**src/rtl/ahb_slv_port_sched_if.sv**
```systemverilog
// Bundle of request/grant and data-phase tracking signals between the masters
// sharing one AHB-Lite slave port and that port's scheduler.
//   req/seq/lock : per-master pending transfer, burst continuation, HMASTLOCK
//   hready_s     : slave HREADYOUT
//   addr_gnt/addr_valid/accept : address-phase grant, real transfer, taken
//   data_owner/data_valid      : registered data-phase owner and activity
// Modport "master" is the side presenting requests; "slave" is the scheduler.
interface ahb_slv_port_sched_if #(
  parameter int unsigned MST_NUM = 3
);
  logic [MST_NUM-1:0] req;
  logic [MST_NUM-1:0] seq;
  logic [MST_NUM-1:0] lock;
  logic               hready_s;
  logic [MST_NUM-1:0] addr_gnt;
  logic               addr_valid;
  logic [MST_NUM-1:0] accept;
  logic [MST_NUM-1:0] data_owner;
  logic               data_valid;

  modport master (
    output req, seq, lock, hready_s,
    input  addr_gnt, addr_valid, accept, data_owner, data_valid
  );

  modport slave (
    input  req, seq, lock, hready_s,
    output addr_gnt, addr_valid, accept, data_owner, data_valid
  );
endinterface

```
**src/rtl/ahb_slv_port_sched.sv**
```systemverilog
// Per-slave-port scheduler for the AHB-Lite matrix. Round-robin address-phase
// arbitration among MST_NUM masters with burst and HMASTLOCK hold, grant freeze
// while the slave stalls, and tracking of the data-phase owner.
// Ports:
//   clk  : clock, rising edge
//   rst  : asynchronous active-high reset
//   bus  : ahb_slv_port_sched_if.slave (req/seq/lock/hready_s in;
//          addr_gnt/addr_valid/accept combinational out;
//          data_owner/data_valid registered out)
module ahb_slv_port_sched #(
  parameter int unsigned MST_NUM = 3,
  parameter bit          LOCK_EN = 1'b1
) (
  input  logic                    clk,
  input  logic                    rst,
  ahb_slv_port_sched_if.slave     bus
);

  localparam int unsigned PTR_W = (MST_NUM > 1) ? $clog2(MST_NUM) : 1;

  typedef enum logic {FREE, LOCKED} state_t;

  state_t             state_q;
  logic [PTR_W-1:0]   last_ptr_q;
  logic [MST_NUM-1:0] gnt_q;
  logic               stall_q;
  logic [MST_NUM-1:0] data_owner_q;
  logic               data_valid_q;

  logic [MST_NUM-1:0] owner_oh;
  logic [MST_NUM-1:0] rr_gnt;
  logic               rr_found;
  logic [PTR_W-1:0]   rr_idx;
  logic [MST_NUM-1:0] gnt_c;
  logic               addr_valid_c;
  logic [MST_NUM-1:0] accept_c;
  logic [PTR_W-1:0]   acc_idx;

  assign owner_oh = MST_NUM'(1) << last_ptr_q;

  // Round-robin search starting just after the last accepted master.
  always_comb begin
    rr_gnt   = '0;
    rr_found = 1'b0;
    rr_idx   = '0;
    for (int unsigned k = 1; k <= MST_NUM; k++) begin
      rr_idx = PTR_W'((32'(last_ptr_q) + k) % MST_NUM);
      if (!rr_found && bus.req[rr_idx]) begin
        rr_gnt[rr_idx] = 1'b1;
        rr_found       = 1'b1;
      end
    end
  end

  // Grant priority: stall freeze, lock hold, burst hold, round-robin.
  always_comb begin
    gnt_c = '0;
    if (rst)
      gnt_c = '0;
    else if (stall_q)
      gnt_c = gnt_q;
    else if (LOCK_EN && (state_q == LOCKED))
      gnt_c = owner_oh;
    else if (bus.req[last_ptr_q] && bus.seq[last_ptr_q])
      gnt_c = owner_oh;
    else
      gnt_c = rr_gnt;
  end

  assign addr_valid_c = |(gnt_c & bus.req);
  assign accept_c     = gnt_c & bus.req & {MST_NUM{bus.hready_s}};

  // Index of the accepted master (accept is one-hot or zero).
  always_comb begin
    acc_idx = '0;
    for (int unsigned m = 0; m < MST_NUM; m++) begin
      if (accept_c[m]) acc_idx = PTR_W'(m);
    end
  end

  // Lock FSM, pointer and data-phase tracking; all advance only when the slave is ready.
  always_ff @(posedge clk or posedge rst) begin
    if (rst) begin
      state_q      <= FREE;
      last_ptr_q   <= PTR_W'(MST_NUM - 1);
      gnt_q        <= '0;
      stall_q      <= 1'b0;
      data_owner_q <= '0;
      data_valid_q <= 1'b0;
    end else begin
      gnt_q   <= gnt_c;
      stall_q <= addr_valid_c & ~bus.hready_s;
      if (bus.hready_s) begin
        if (|accept_c) begin
          last_ptr_q   <= acc_idx;
          data_owner_q <= accept_c;
          data_valid_q <= 1'b1;
        end else begin
          data_owner_q <= '0;
          data_valid_q <= 1'b0;
        end
        case (state_q)
          FREE:    if (LOCK_EN && |(accept_c & bus.lock)) state_q <= LOCKED;
          LOCKED:  if (!bus.lock[last_ptr_q]) state_q <= FREE;
          default: state_q <= FREE;
        endcase
      end
    end
  end

  assign bus.addr_gnt   = gnt_c;
  assign bus.addr_valid = addr_valid_c;
  assign bus.accept     = accept_c;
  assign bus.data_owner = data_owner_q;
  assign bus.data_valid = data_valid_q;

endmodule

```
**src/flat_wrapper.sv**
```systemverilog
// flat-port wrapper written by rule: the top's interface ports become plain ports
module ahb_slv_port_sched_flat 
#(
  parameter int unsigned MST_NUM = 3,
  parameter bit          LOCK_EN = 1'b1
)
  (clk, rst, bus_req, bus_seq, bus_lock, bus_hready_s, bus_addr_gnt, bus_addr_valid, bus_accept, bus_data_owner, bus_data_valid);
  ahb_slv_port_sched_if #(.MST_NUM(MST_NUM)) bus_i ();
  input  logic clk;
  input  logic rst;
  input wire logic [$bits(bus_i.req)-1:0] bus_req;
  input wire logic [$bits(bus_i.seq)-1:0] bus_seq;
  input wire logic [$bits(bus_i.lock)-1:0] bus_lock;
  input wire logic [$bits(bus_i.hready_s)-1:0] bus_hready_s;
  output wire logic [$bits(bus_i.addr_gnt)-1:0] bus_addr_gnt;
  output wire logic [$bits(bus_i.addr_valid)-1:0] bus_addr_valid;
  output wire logic [$bits(bus_i.accept)-1:0] bus_accept;
  output wire logic [$bits(bus_i.data_owner)-1:0] bus_data_owner;
  output wire logic [$bits(bus_i.data_valid)-1:0] bus_data_valid;
  assign bus_i.req = bus_req;
  assign bus_i.seq = bus_seq;
  assign bus_i.lock = bus_lock;
  assign bus_i.hready_s = bus_hready_s;
  assign bus_addr_gnt = bus_i.addr_gnt;
  assign bus_addr_valid = bus_i.addr_valid;
  assign bus_accept = bus_i.accept;
  assign bus_data_owner = bus_i.data_owner;
  assign bus_data_valid = bus_i.data_valid;
  ahb_slv_port_sched #(.MST_NUM(MST_NUM), .LOCK_EN(LOCK_EN)) u_core (.clk(clk), .rst(rst), .bus(bus_i));
endmodule
```
**config.mk**
```make
export PLATFORM = ihp-sg13g2
export DESIGN_NAME = ahb_slv_port_sched_flat
export DESIGN_NICKNAME = d
export VERILOG_FILES = /design/src/rtl/ahb_slv_port_sched_if.sv /design/src/rtl/ahb_slv_port_sched.sv /design/src/flat_wrapper.sv
export SDC_FILE = /design/constraint.sdc
export NUM_CORES = 1
export LEC_CHECK = 0
export ABC_AREA = 1
export BUFFER_PORTS_ARGS = -buffer_cell sg13g2_buf_2
export CORE_AREA = 25 25 88 91
export DETAILED_ROUTE_END_ITERATION = 8
export DIE_AREA = 0 0 113 116
export PLACE_DENSITY_LB_ADDON = 0.1
export SKIP_CTS_REPAIR_TIMING = 1
export SLEW_MARGIN = 15
export SYNTH_ARGS = -nofsm -noshare
export SYNTH_HDL_FRONTEND = slang
export SYNTH_SLANG_ARGS = --single-unit
```
**constraint.sdc**
```tcl
create_clock -name clk -period 1.8 [get_ports clk]
set_input_delay 0.09 -clock clk [delete_from_list [all_inputs] [get_ports clk]]
set_output_delay 0.09 -clock clk [all_outputs]
set_load 0.01 [all_outputs]
```
==> results of run 1 <==
[layer usage]
metal	wire, um	GRT usage [%]
Metal4	78	0
Metal5	0	0
Metal3	1400	5.07
Metal2	1760	9.49
[synth_stat cells]
cell	instances
a22oi_1	1
nor3_1	3
and2_1	2
buf_8	2
nand3_1	15
nor2_1	11
a21oi_1	5
a21o_1	3
buf_1	1
nand2_2	3
nand2_1	28
o21ai_1	3
dfrbpq_1	11
a21oi_2	2
nor2_2	4
xnor2_1	1
nor2b_1	5
inv_1	15
nand4_1	4
[metrics by stage]
| step | total power [mW] | util, % | cell area (um^2) |
|---|---|---|---|
| after global placement | 1.00 | 41.0 | 1640 |
| after floorplan | 0.871 | - | 1470 |
| final | 1.09 | 41.9 | 1680 |
| after detailed placement | 1.01 | 41.0 | 1640 |
| after global routing | 1.18 | 41.9 | 1680 |
| after CTS | 1.09 | 41.8 | 1680 |
[power breakdown]
| part | internal (mW) | switching [mW] |
|---|---|---|
| combinational | 0.197 | 0.311 |
| clock | 0.0351 | 0.0533 |
| sequential | 0.449 | 0.0409 |
[cell type report]
cell class / count / area, um^2
clock buffers: 3 / 27.2
clock inverters: 1 / 5.44
fillers: 278 / 2330
inverters: 15 / 81.6
multi-input cells: 90 / 795
flip-flops and latches: 11 / 543
repair buffers: 26 / 229
[logic make-up (layout without fill, tap and decap cells)]
group                  count (synthesis)  in the layout  synth area share (%)
AND/OR/NAND/NOR                       75             75                  42.8
buffers and inverters                 18             45                  9.26
AO/OA/AOI/OAI                         14             14                  10.2
flip-flops                            11             11                  36.7
XOR/XNOR                               1              1                 0.988
[final timing paths]
kind | end | cells after the start
worst max-delay path | bus_accept[2] | 13
worst min-delay path | u_core.bus.data_valid | 2
worst max register to register | u_core.last_ptr_q[0] | 13
worst min register to register | u_core.bus.data_valid | 2
max in group asynchronous | u_core.state_q | 3
min in group asynchronous | u_core.gnt_q[1] | 2
[sequential cells by signal, summed over array words and instances (netlist names)]
signal and flops:
u_core.state_q 1, u_core.bus.data_valid 1, u_core.bus.data_owner 3, u_core.last_ptr_q 2, u_core.gnt_q 3, u_core.stall_q 1
[critical path: stages (launching register included)]
cell,delay (ns)
dfrbpq_2,0.24
inv_1,0.10
nand2_1,0.09
nand3_1,0.07
inv_1,0.04
nor2_1,0.10
nand3_1,0.09
nand2_1,0.06
nand2_1,0.05
nor2b_1,0.08
nor2_2,0.09
nand2_2,0.08
nor2_1,0.12
buf_2,0.12
==> impl_metrics.tcl, run 1 <==
set metrics [dict create \
    wl_per_cell_um 22.2 \
    cp-end-kind "output pin" \
    p_leak_nw 148 \
    ys_seq_area_share_pct 36.7 \
    core_area_um2 4010 \
    worst_slew_pin_slew_ns 0.232 \
    finalCritPeriodShare_pct 88.0 \
    layout_commonest_cell "nand2_1" \
    synth_warnings 1 \
    cap_viol_max_count 0 \
    clock_sinks 11 \
    worstPathArrival_ns 1.49 \
    reg2reg_from "u_core.last_ptr_q[0]" \
    die_x_um 113 \
    die-area_um2 13100 \
    ant_nets 0 \
    netlist.area_leader.share_pct 36.7 \
    crit_path_max_fanout 7 \
    drt_first_pass_iters 4 \
    tap_cells 0 \
    grt_util_all_layers_pct 3.53 \
    die_y_um 116 \
    drc 0 \
    place_ws_ns 0.338 \
    peakVddDrop_mv 9.94 \
    grt-ovfl-total 0 \
    hold_ws_ns 0.0993 \
    syn_to_final_growth_pct 14.3 \
    syn-cell-area_um2 1470 \
    io_pins 23 \
    layout.cells.most_common_list "nand2_1 (28), buf_2 (25), inv_1 (16), nand3_1 (15), nor2_1 (11)" \
    clkTransAtPathRegs_ns 0.07 \
    slew_headroom_pct 90.8 \
    min_from "bus_hready_s" \
    power_density_nw_per_um2 646 \
    finalNonFillerCells 146 \
    r2r_slack_ns 0.37 \
    drt_iter0_drc 51 \
    hold_viol 0 \
    startpoint "u_core.last_ptr_q[1]" \
    synth_top_area_cell "dfrbpq_1" \
    viasPerCell 5.85 \
    num_vias 854 \
    grt_start_max_net_pins 9 \
    hpwl_um 2720 \
    drt-total-wl_um 3240 \
    drive_above_1_share_pct 24.7 \
    fin_worst_skew_ns 0.00282 \
    n_antenna_cell 0 \
    ys_top_cells_by_area "dfrbpq_1 (37%), nand2_1 (14%), nand3_1 (9.3%)" \
    numPortBuffers 22 \
    rows 17 \
    max_freq_mhz 631 \
    numCtsBuffers 3 \
    crit_required_ns 1.71 \
    cts_root_buffer "buf_2" \
    antenna_found_initial 0 \
    setup_viol 0 \
    syn_area_per_cell_um2 12.4 \
    clock_latency_ns 0.17 \
    setup_slack_ns 0.216 \
    outcome "complete, no violations" \
    grt_pass1_vias 853 \
    mappedNetlistNets 131 \
    ys_types 19 \
    setup_tns_ns 0 \
    ys_seq_elements 11 \
    fin_crit_ns 1.58 \
    cts_buffer_depth 2 \
    fin_nets 159 \
    maxSlewViolCount 0 \
    syn_inst 119 \
    grt_pass1_wl_um 5130 \
    cts_tree "done" \
    dp_cells 142 \
    initial_core_util_pct 36.7 \
    gp_congestion 0.484 \
    cts_htree_levels 1 \
    drv_fanout 0 \
    path_class "reg -> out" \
    hold_path_class "in -> reg" \
    rsz0062_at_grt "false" \
    crit_path_start_kind "flop" \
]
Note: power is estimated with default switching activity, not from simulation.
==> run 2: changes to the inputs <==
--- a/config.mk
+++ b/config.mk
@@ -7,9 +7,9 @@
 export LEC_CHECK = 0
 export ABC_AREA = 1
 export BUFFER_PORTS_ARGS = -buffer_cell sg13g2_buf_2
-export CORE_AREA = 25 25 88 91
+export CORE_AREA = 18 18 81 84
 export DETAILED_ROUTE_END_ITERATION = 8
-export DIE_AREA = 0 0 113 116
+export DIE_AREA = 0 0 99 102
 export PLACE_DENSITY_LB_ADDON = 0.1
 export SKIP_CTS_REPAIR_TIMING = 1
 export SLEW_MARGIN = 15
==> impl_metrics.tcl, run 2 (same netlist as run 1, synthesis figures left out) <==
set metrics [dict create \
    outcome "complete, no violations" \
    r2r_slack_ns 0.33 \
    die-area_um2 10100 \
    fin_crit_ns 1.57 \
    drt_first_pass_iters 4 \
    cts_htree_levels 1 \
    peakVddDrop_mv 3.85 \
    max_freq_mhz 636 \
    timing.rr.end "u_core.last_ptr_q[1]" \
    initial_core_util_pct 36.7 \
    die_y_um 102 \
    dr_wl_metal4_um 48 \
    hold_viol 0 \
    rsz0062_at_grt "false" \
    setup_viol 0 \
    cts_root_buffer "buf_2" \
    r2r_cells 14 \
    slew_headroom_pct 90.6 \
    wl_metal3_um 1290 \
    core_area_um2 4010 \
    n_antenna_cell 0 \
    finalCritPeriodShare_pct 87.3 \
    final_core_utilization_pct 42.9 \
    maxSlewViolCount 0 \
    reg2reg_from "u_core.last_ptr_q[0]" \
    crit_path_start_kind "flop" \
    layout.cells.most_common_list "nand2_1 (28), buf_2 (28), inv_1 (16), nand3_1 (15), nor2_1 (10)" \
    drv_fanout 0 \
    drt-total-wl_um 3030 \
    drc 0 \
    grt_pass1_wl_um 5210 \
    crit_path_max_fanout 6 \
    grt_pass1_vias 903 \
    min_from "bus_hready_s" \
    ant_nets 0 \
    wl_per_cell_um 20.2 \
    finalNonFillerCells 150 \
    place_ws_ns 0.224 \
    antenna_found_initial 0 \
    worst_slew_pin_slew_ns 0.237 \
    fin_nets 163 \
    stdcell_area_um2 1720 \
    worstPathArrival_ns 1.48 \
    fin_worst_skew_ns 0.00530 \
    clock_sinks 11 \
    grt-ovfl-total 0 \
    io_pins 23 \
    cts_buffer_depth 2 \
    drive_above_1_share_pct 26.7 \
    gp_congestion 0.492 \
    grt_start_max_net_pins 9 \
    cts_tree "done" \
    path_class "reg -> out" \
    viasPerCell 5.59 \
    setup_tns_ns 0 \
    num_vias 839 \
    hold_path_end "u_core.bus.data_valid" \
    cp-end-kind "output pin" \
    cap_viol_max_count 0 \
    setup_slack_ns 0.229 \
    clkTransAtPathRegs_ns 0.07 \
    rows 17 \
    dp_cells 142 \
    grt_util_all_layers_pct 4.67 \
    numCtsBuffers 3 \
    wl_metal2_um 1690 \
    hpwl_um 2570 \
    power_density_nw_per_um2 641 \
    die_x_um 99 \
    tap_cells 0 \
    hold_path_class "in -> reg" \
    numPortBuffers 22 \
    crit_required_ns 1.71 \
    drt_iter0_drc 41 \
    clock_latency_ns 0.17 \
    hold_depth 2 \
    syn_to_final_growth_pct 16.9 \
    p_leak_nw 147 \
    postPlaceCellArea_um2 1640 \
]
[run 2: critical path, cell delays in order (launching register included)]
cell and delay (ns):
dfrbpq_2 0.22, buf_2 0.12, nand2_2 0.11, nand3_1 0.10, inv_1 0.04, nor2_1 0.07, nand3_1 0.09, nand2_1 0.06
nand2_1 0.05, nor2b_1 0.08, nor2_2 0.10, nand2_2 0.08, nand3_1 0.09, buf_2 0.11
[run 2: metal layers]
metal   vias up  part of all wire [%]  GRT usage, %
Metal5        -                     0             0
Metal4        0                   1.6         0.188
Metal3       11                    43          6.99
Metal2      371                    56          12.0
Metal1      457                     -             -
[run 2: worst max path at each step]
stage	from	end	slack (ns)	depth (start not counted)
detailed placement	u_core.last_ptr_q[0]	u_core.last_ptr_q[0]	0.22	15
finish	u_core.last_ptr_q[0]	bus_addr_valid	0.23	13
global placement	u_core.last_ptr_q[0]	u_core.state_q	0.24	15
CTS	u_core.last_ptr_q[0]	bus_accept[2]	0.02	13
global route	u_core.last_ptr_q[0]	bus_accept[2]	0.03	13
floorplan	u_core.last_ptr_q[1]	u_core.last_ptr_q[0]	0.50	14
[run 2: power by group]
group          internal [mW]  switching [mW]
combinational          0.212           0.320
clock                 0.0350          0.0528
sequential             0.449          0.0317
[run 2: cell type report]
class	count	area, um^2
clock inverter	1	5.44
inverter	15	81.6
fill	272	2290
clock buffer	3	27.2
timing repair buffer	30	263
sequential	11	543
multi-input combinational	90	798
[run 2: metrics by stage]
| stage | hold slack, ns | total power, mW |
|---|---|---|
| floorplan | 0.171 | 0.871 |
| global placement | 0.291 | 1.00 |
| detailed placement | 0.290 | 1.00 |
| CTS | 0.102 | 1.09 |
| global route | 0.102 | 1.20 |
| finish | 0.104 | 1.10 |
==> run 3: changes to the inputs <==
==> constraint.sdc (replaced) <==
create_clock -name clk -period 1.55 [get_ports clk]
set_input_delay 0.0775 -clock clk [delete_from_list [all_inputs] [get_ports clk]]
set_output_delay 0.0775 -clock clk [all_outputs]
set_load 0.01 [all_outputs]
==> impl_metrics.tcl, run 3 (same netlist as run 1, synthesis figures left out) <==
set metrics [dict create \
    stdcell_area_um2 1880 \
    antenna_found_initial 0 \
    path_buf_inv 2 \
    drv_fanout 0 \
    drive_above_1_share_pct 34.6 \
    postPlaceCellArea_um2 1650 \
    crit_top_cell "nand2_2" \
    syn_to_final_growth_pct 28.1 \
    numCtsBuffers 3 \
    drt_iter0_drc 37 \
    hold_viol 0 \
    crit_chain "nor2_2, nand2_2, nand3_1, a21oi_2, buf_1, nand2_2, nand2_2, nor2b_2, nor2_2, nand2_2, nor2_2, buf_2" \
    cts_tree "done" \
    grt_use_metal3_pct 6.50 \
    die_x_um 99 \
    gp_congestion 0.492 \
    clock_latency_ns 0.17 \
    ant_nets 0 \
    crit_path_start_kind "flop" \
    seqCellArea_um2 543 \
    crit_required_ns 1.47 \
    startpoint "u_core.last_ptr_q[0]" \
    crit_path_max_fanout 8 \
    grt_start_max_net_pins 9 \
    rows 17 \
    cp-endpoint "bus_accept[2]" \
    critPathTopFamily "simple AND/OR/NAND/NOR gates" \
    wl_per_cell_um 20.3 \
    peakVddDrop_mv 4.84 \
    grt_util_all_layers_pct 4.63 \
    layout_commonest_cell "buf_2" \
    reg2reg_from "u_core.last_ptr_q[0]" \
    fin_worst_skew_ns 0.00704 \
    cts_buffer_depth 2 \
    hold_path_class "in -> reg" \
    crit_path_max_incr_delay_ns 0.26 \
    p_leak_nw 140 \
    path_class "reg -> out" \
    busiest_layer "Metal2" \
    drt_first_pass_iters 4 \
    max_freq_mhz 673 \
    timing.rr.end "u_core.last_ptr_q[0]" \
    cp_slowest_cell "dfrbpq_2" \
    use_metal4_pct 0.329 \
    cap_viol_max_count 0 \
    core_area_um2 4010 \
    fin_nets 175 \
    cp-end-kind "output pin" \
    num_vias 889 \
    setup_tns_ns 0 \
    r2r_slack_ns 0.08 \
    finalCritPeriodShare_pct 95.8 \
    grt_pass1_vias 854 \
    path_depth 12 \
    clkTransAtPathRegs_ns 0.07 \
    grt_use_metal2_pct 12.3 \
    dp_cells 143 \
    die-area_um2 10100 \
    maxSlewViolCount 0 \
    drt-total-wl_um 3290 \
    numPortBuffers 22 \
    setup_viol 0 \
    fillers 262 \
    initial_core_util_pct 36.7 \
    power_density_nw_per_um2 757 \
    tap_cells 0 \
    rsz0062_at_grt "true" \
    r2r_cells 15 \
    finalNonFillerCells 162 \
    multi_input_area_um2 855 \
    drc 0 \
    layout.cells.most_common_list "buf_2 (26), nand2_1 (20), buf_1 (17), nand3_1 (15), inv_1 (15)" \
    viasPerCell 5.49 \
    slew_headroom_pct 90.6 \
    fin_crit_ns 1.49 \
    hpwl_um 2590 \
    clock_sinks 11 \
    worstPathArrival_ns 1.41 \
    cts_root_buffer "buf_2" \
    cts_htree_levels 1 \
    grt-ovfl-total 0 \
    die_y_um 102 \
    grt_pass1_wl_um 5120 \
    n_antenna_cell 0 \
    io_pins 23 \
    worst_slew_pin_slew_ns 0.235 \
    outcome "complete, no violations" \
]
==> run 3: changes by cell type in the layout (fill, tap and decap cells not counted), moves of 2 or more <==
cell	before	now
buf_1	5	17
buf_2	28	26
nand2_1	28	20
nand2_2	3	11
nor2_1	10	5
nor2_2	5	10
==> run 3: how the worst min path moves through the flow <==
stage / startpoint / to / slack [ns] / cells past startpoint
finish: bus_hready_s / u_core.bus.data_valid / 0.09 / 2
global route: bus_hready_s / u_core.bus.data_valid / 0.09 / 2
CTS: bus_hready_s / u_core.bus.data_valid / 0.09 / 2
detailed placement: bus_hready_s / u_core.bus.data_valid / 0.28 / 2
global placement: bus_hready_s / u_core.bus.data_valid / 0.28 / 2
floorplan: bus_hready_s / u_core.bus.data_valid / 0.16 / 1
==> run 3: stage by stage <==
| stage | util [%] | total power [mW] | setup WS (ns) | hold WS (ns) |
|---|---|---|---|---|
| after detailed placement | 41.2 | 1.17 | 0.0817 | 0.278 |
| after floorplan | - | 1.01 | 0.250 | 0.159 |
| after global placement | 41.2 | 1.17 | 0.100 | 0.281 |
| after CTS | 42.0 | 1.27 | -0.0826 | 0.0881 |
| after global routing | 47.0 | 1.54 | -0.0713 | 0.0930 |
| final | 47.0 | 1.43 | 0.0648 | 0.0935 |
==> run 3: power breakdown <==
group | internal [mW] | switching (mW) | total [mW]
logic | 0.329 | 0.420 | 0.749
registers | 0.522 | 0.0518 | 0.574
clock network | 0.0407 | 0.0617 | 0.102
total | 0.892 | 0.534 | 1.43
==> run 3: layer usage <==
metal   wire length [um]  up-vias
Metal5                 0        -
Metal4               194        0
Metal3              1360       25
Metal2              1730      387
Metal1                 -      477
==> run 3: layout make-up <==
type / count / share of cell area (%)
Multi-Input combinational cell: 90 / 45.4
Sequential cell: 11 / 28.8
Timing Repair Buffer: 42 / 19.7
Inverter: 15 / 4.43
Clock buffer: 3 / 1.45
Clock inverter: 1 / 0.289
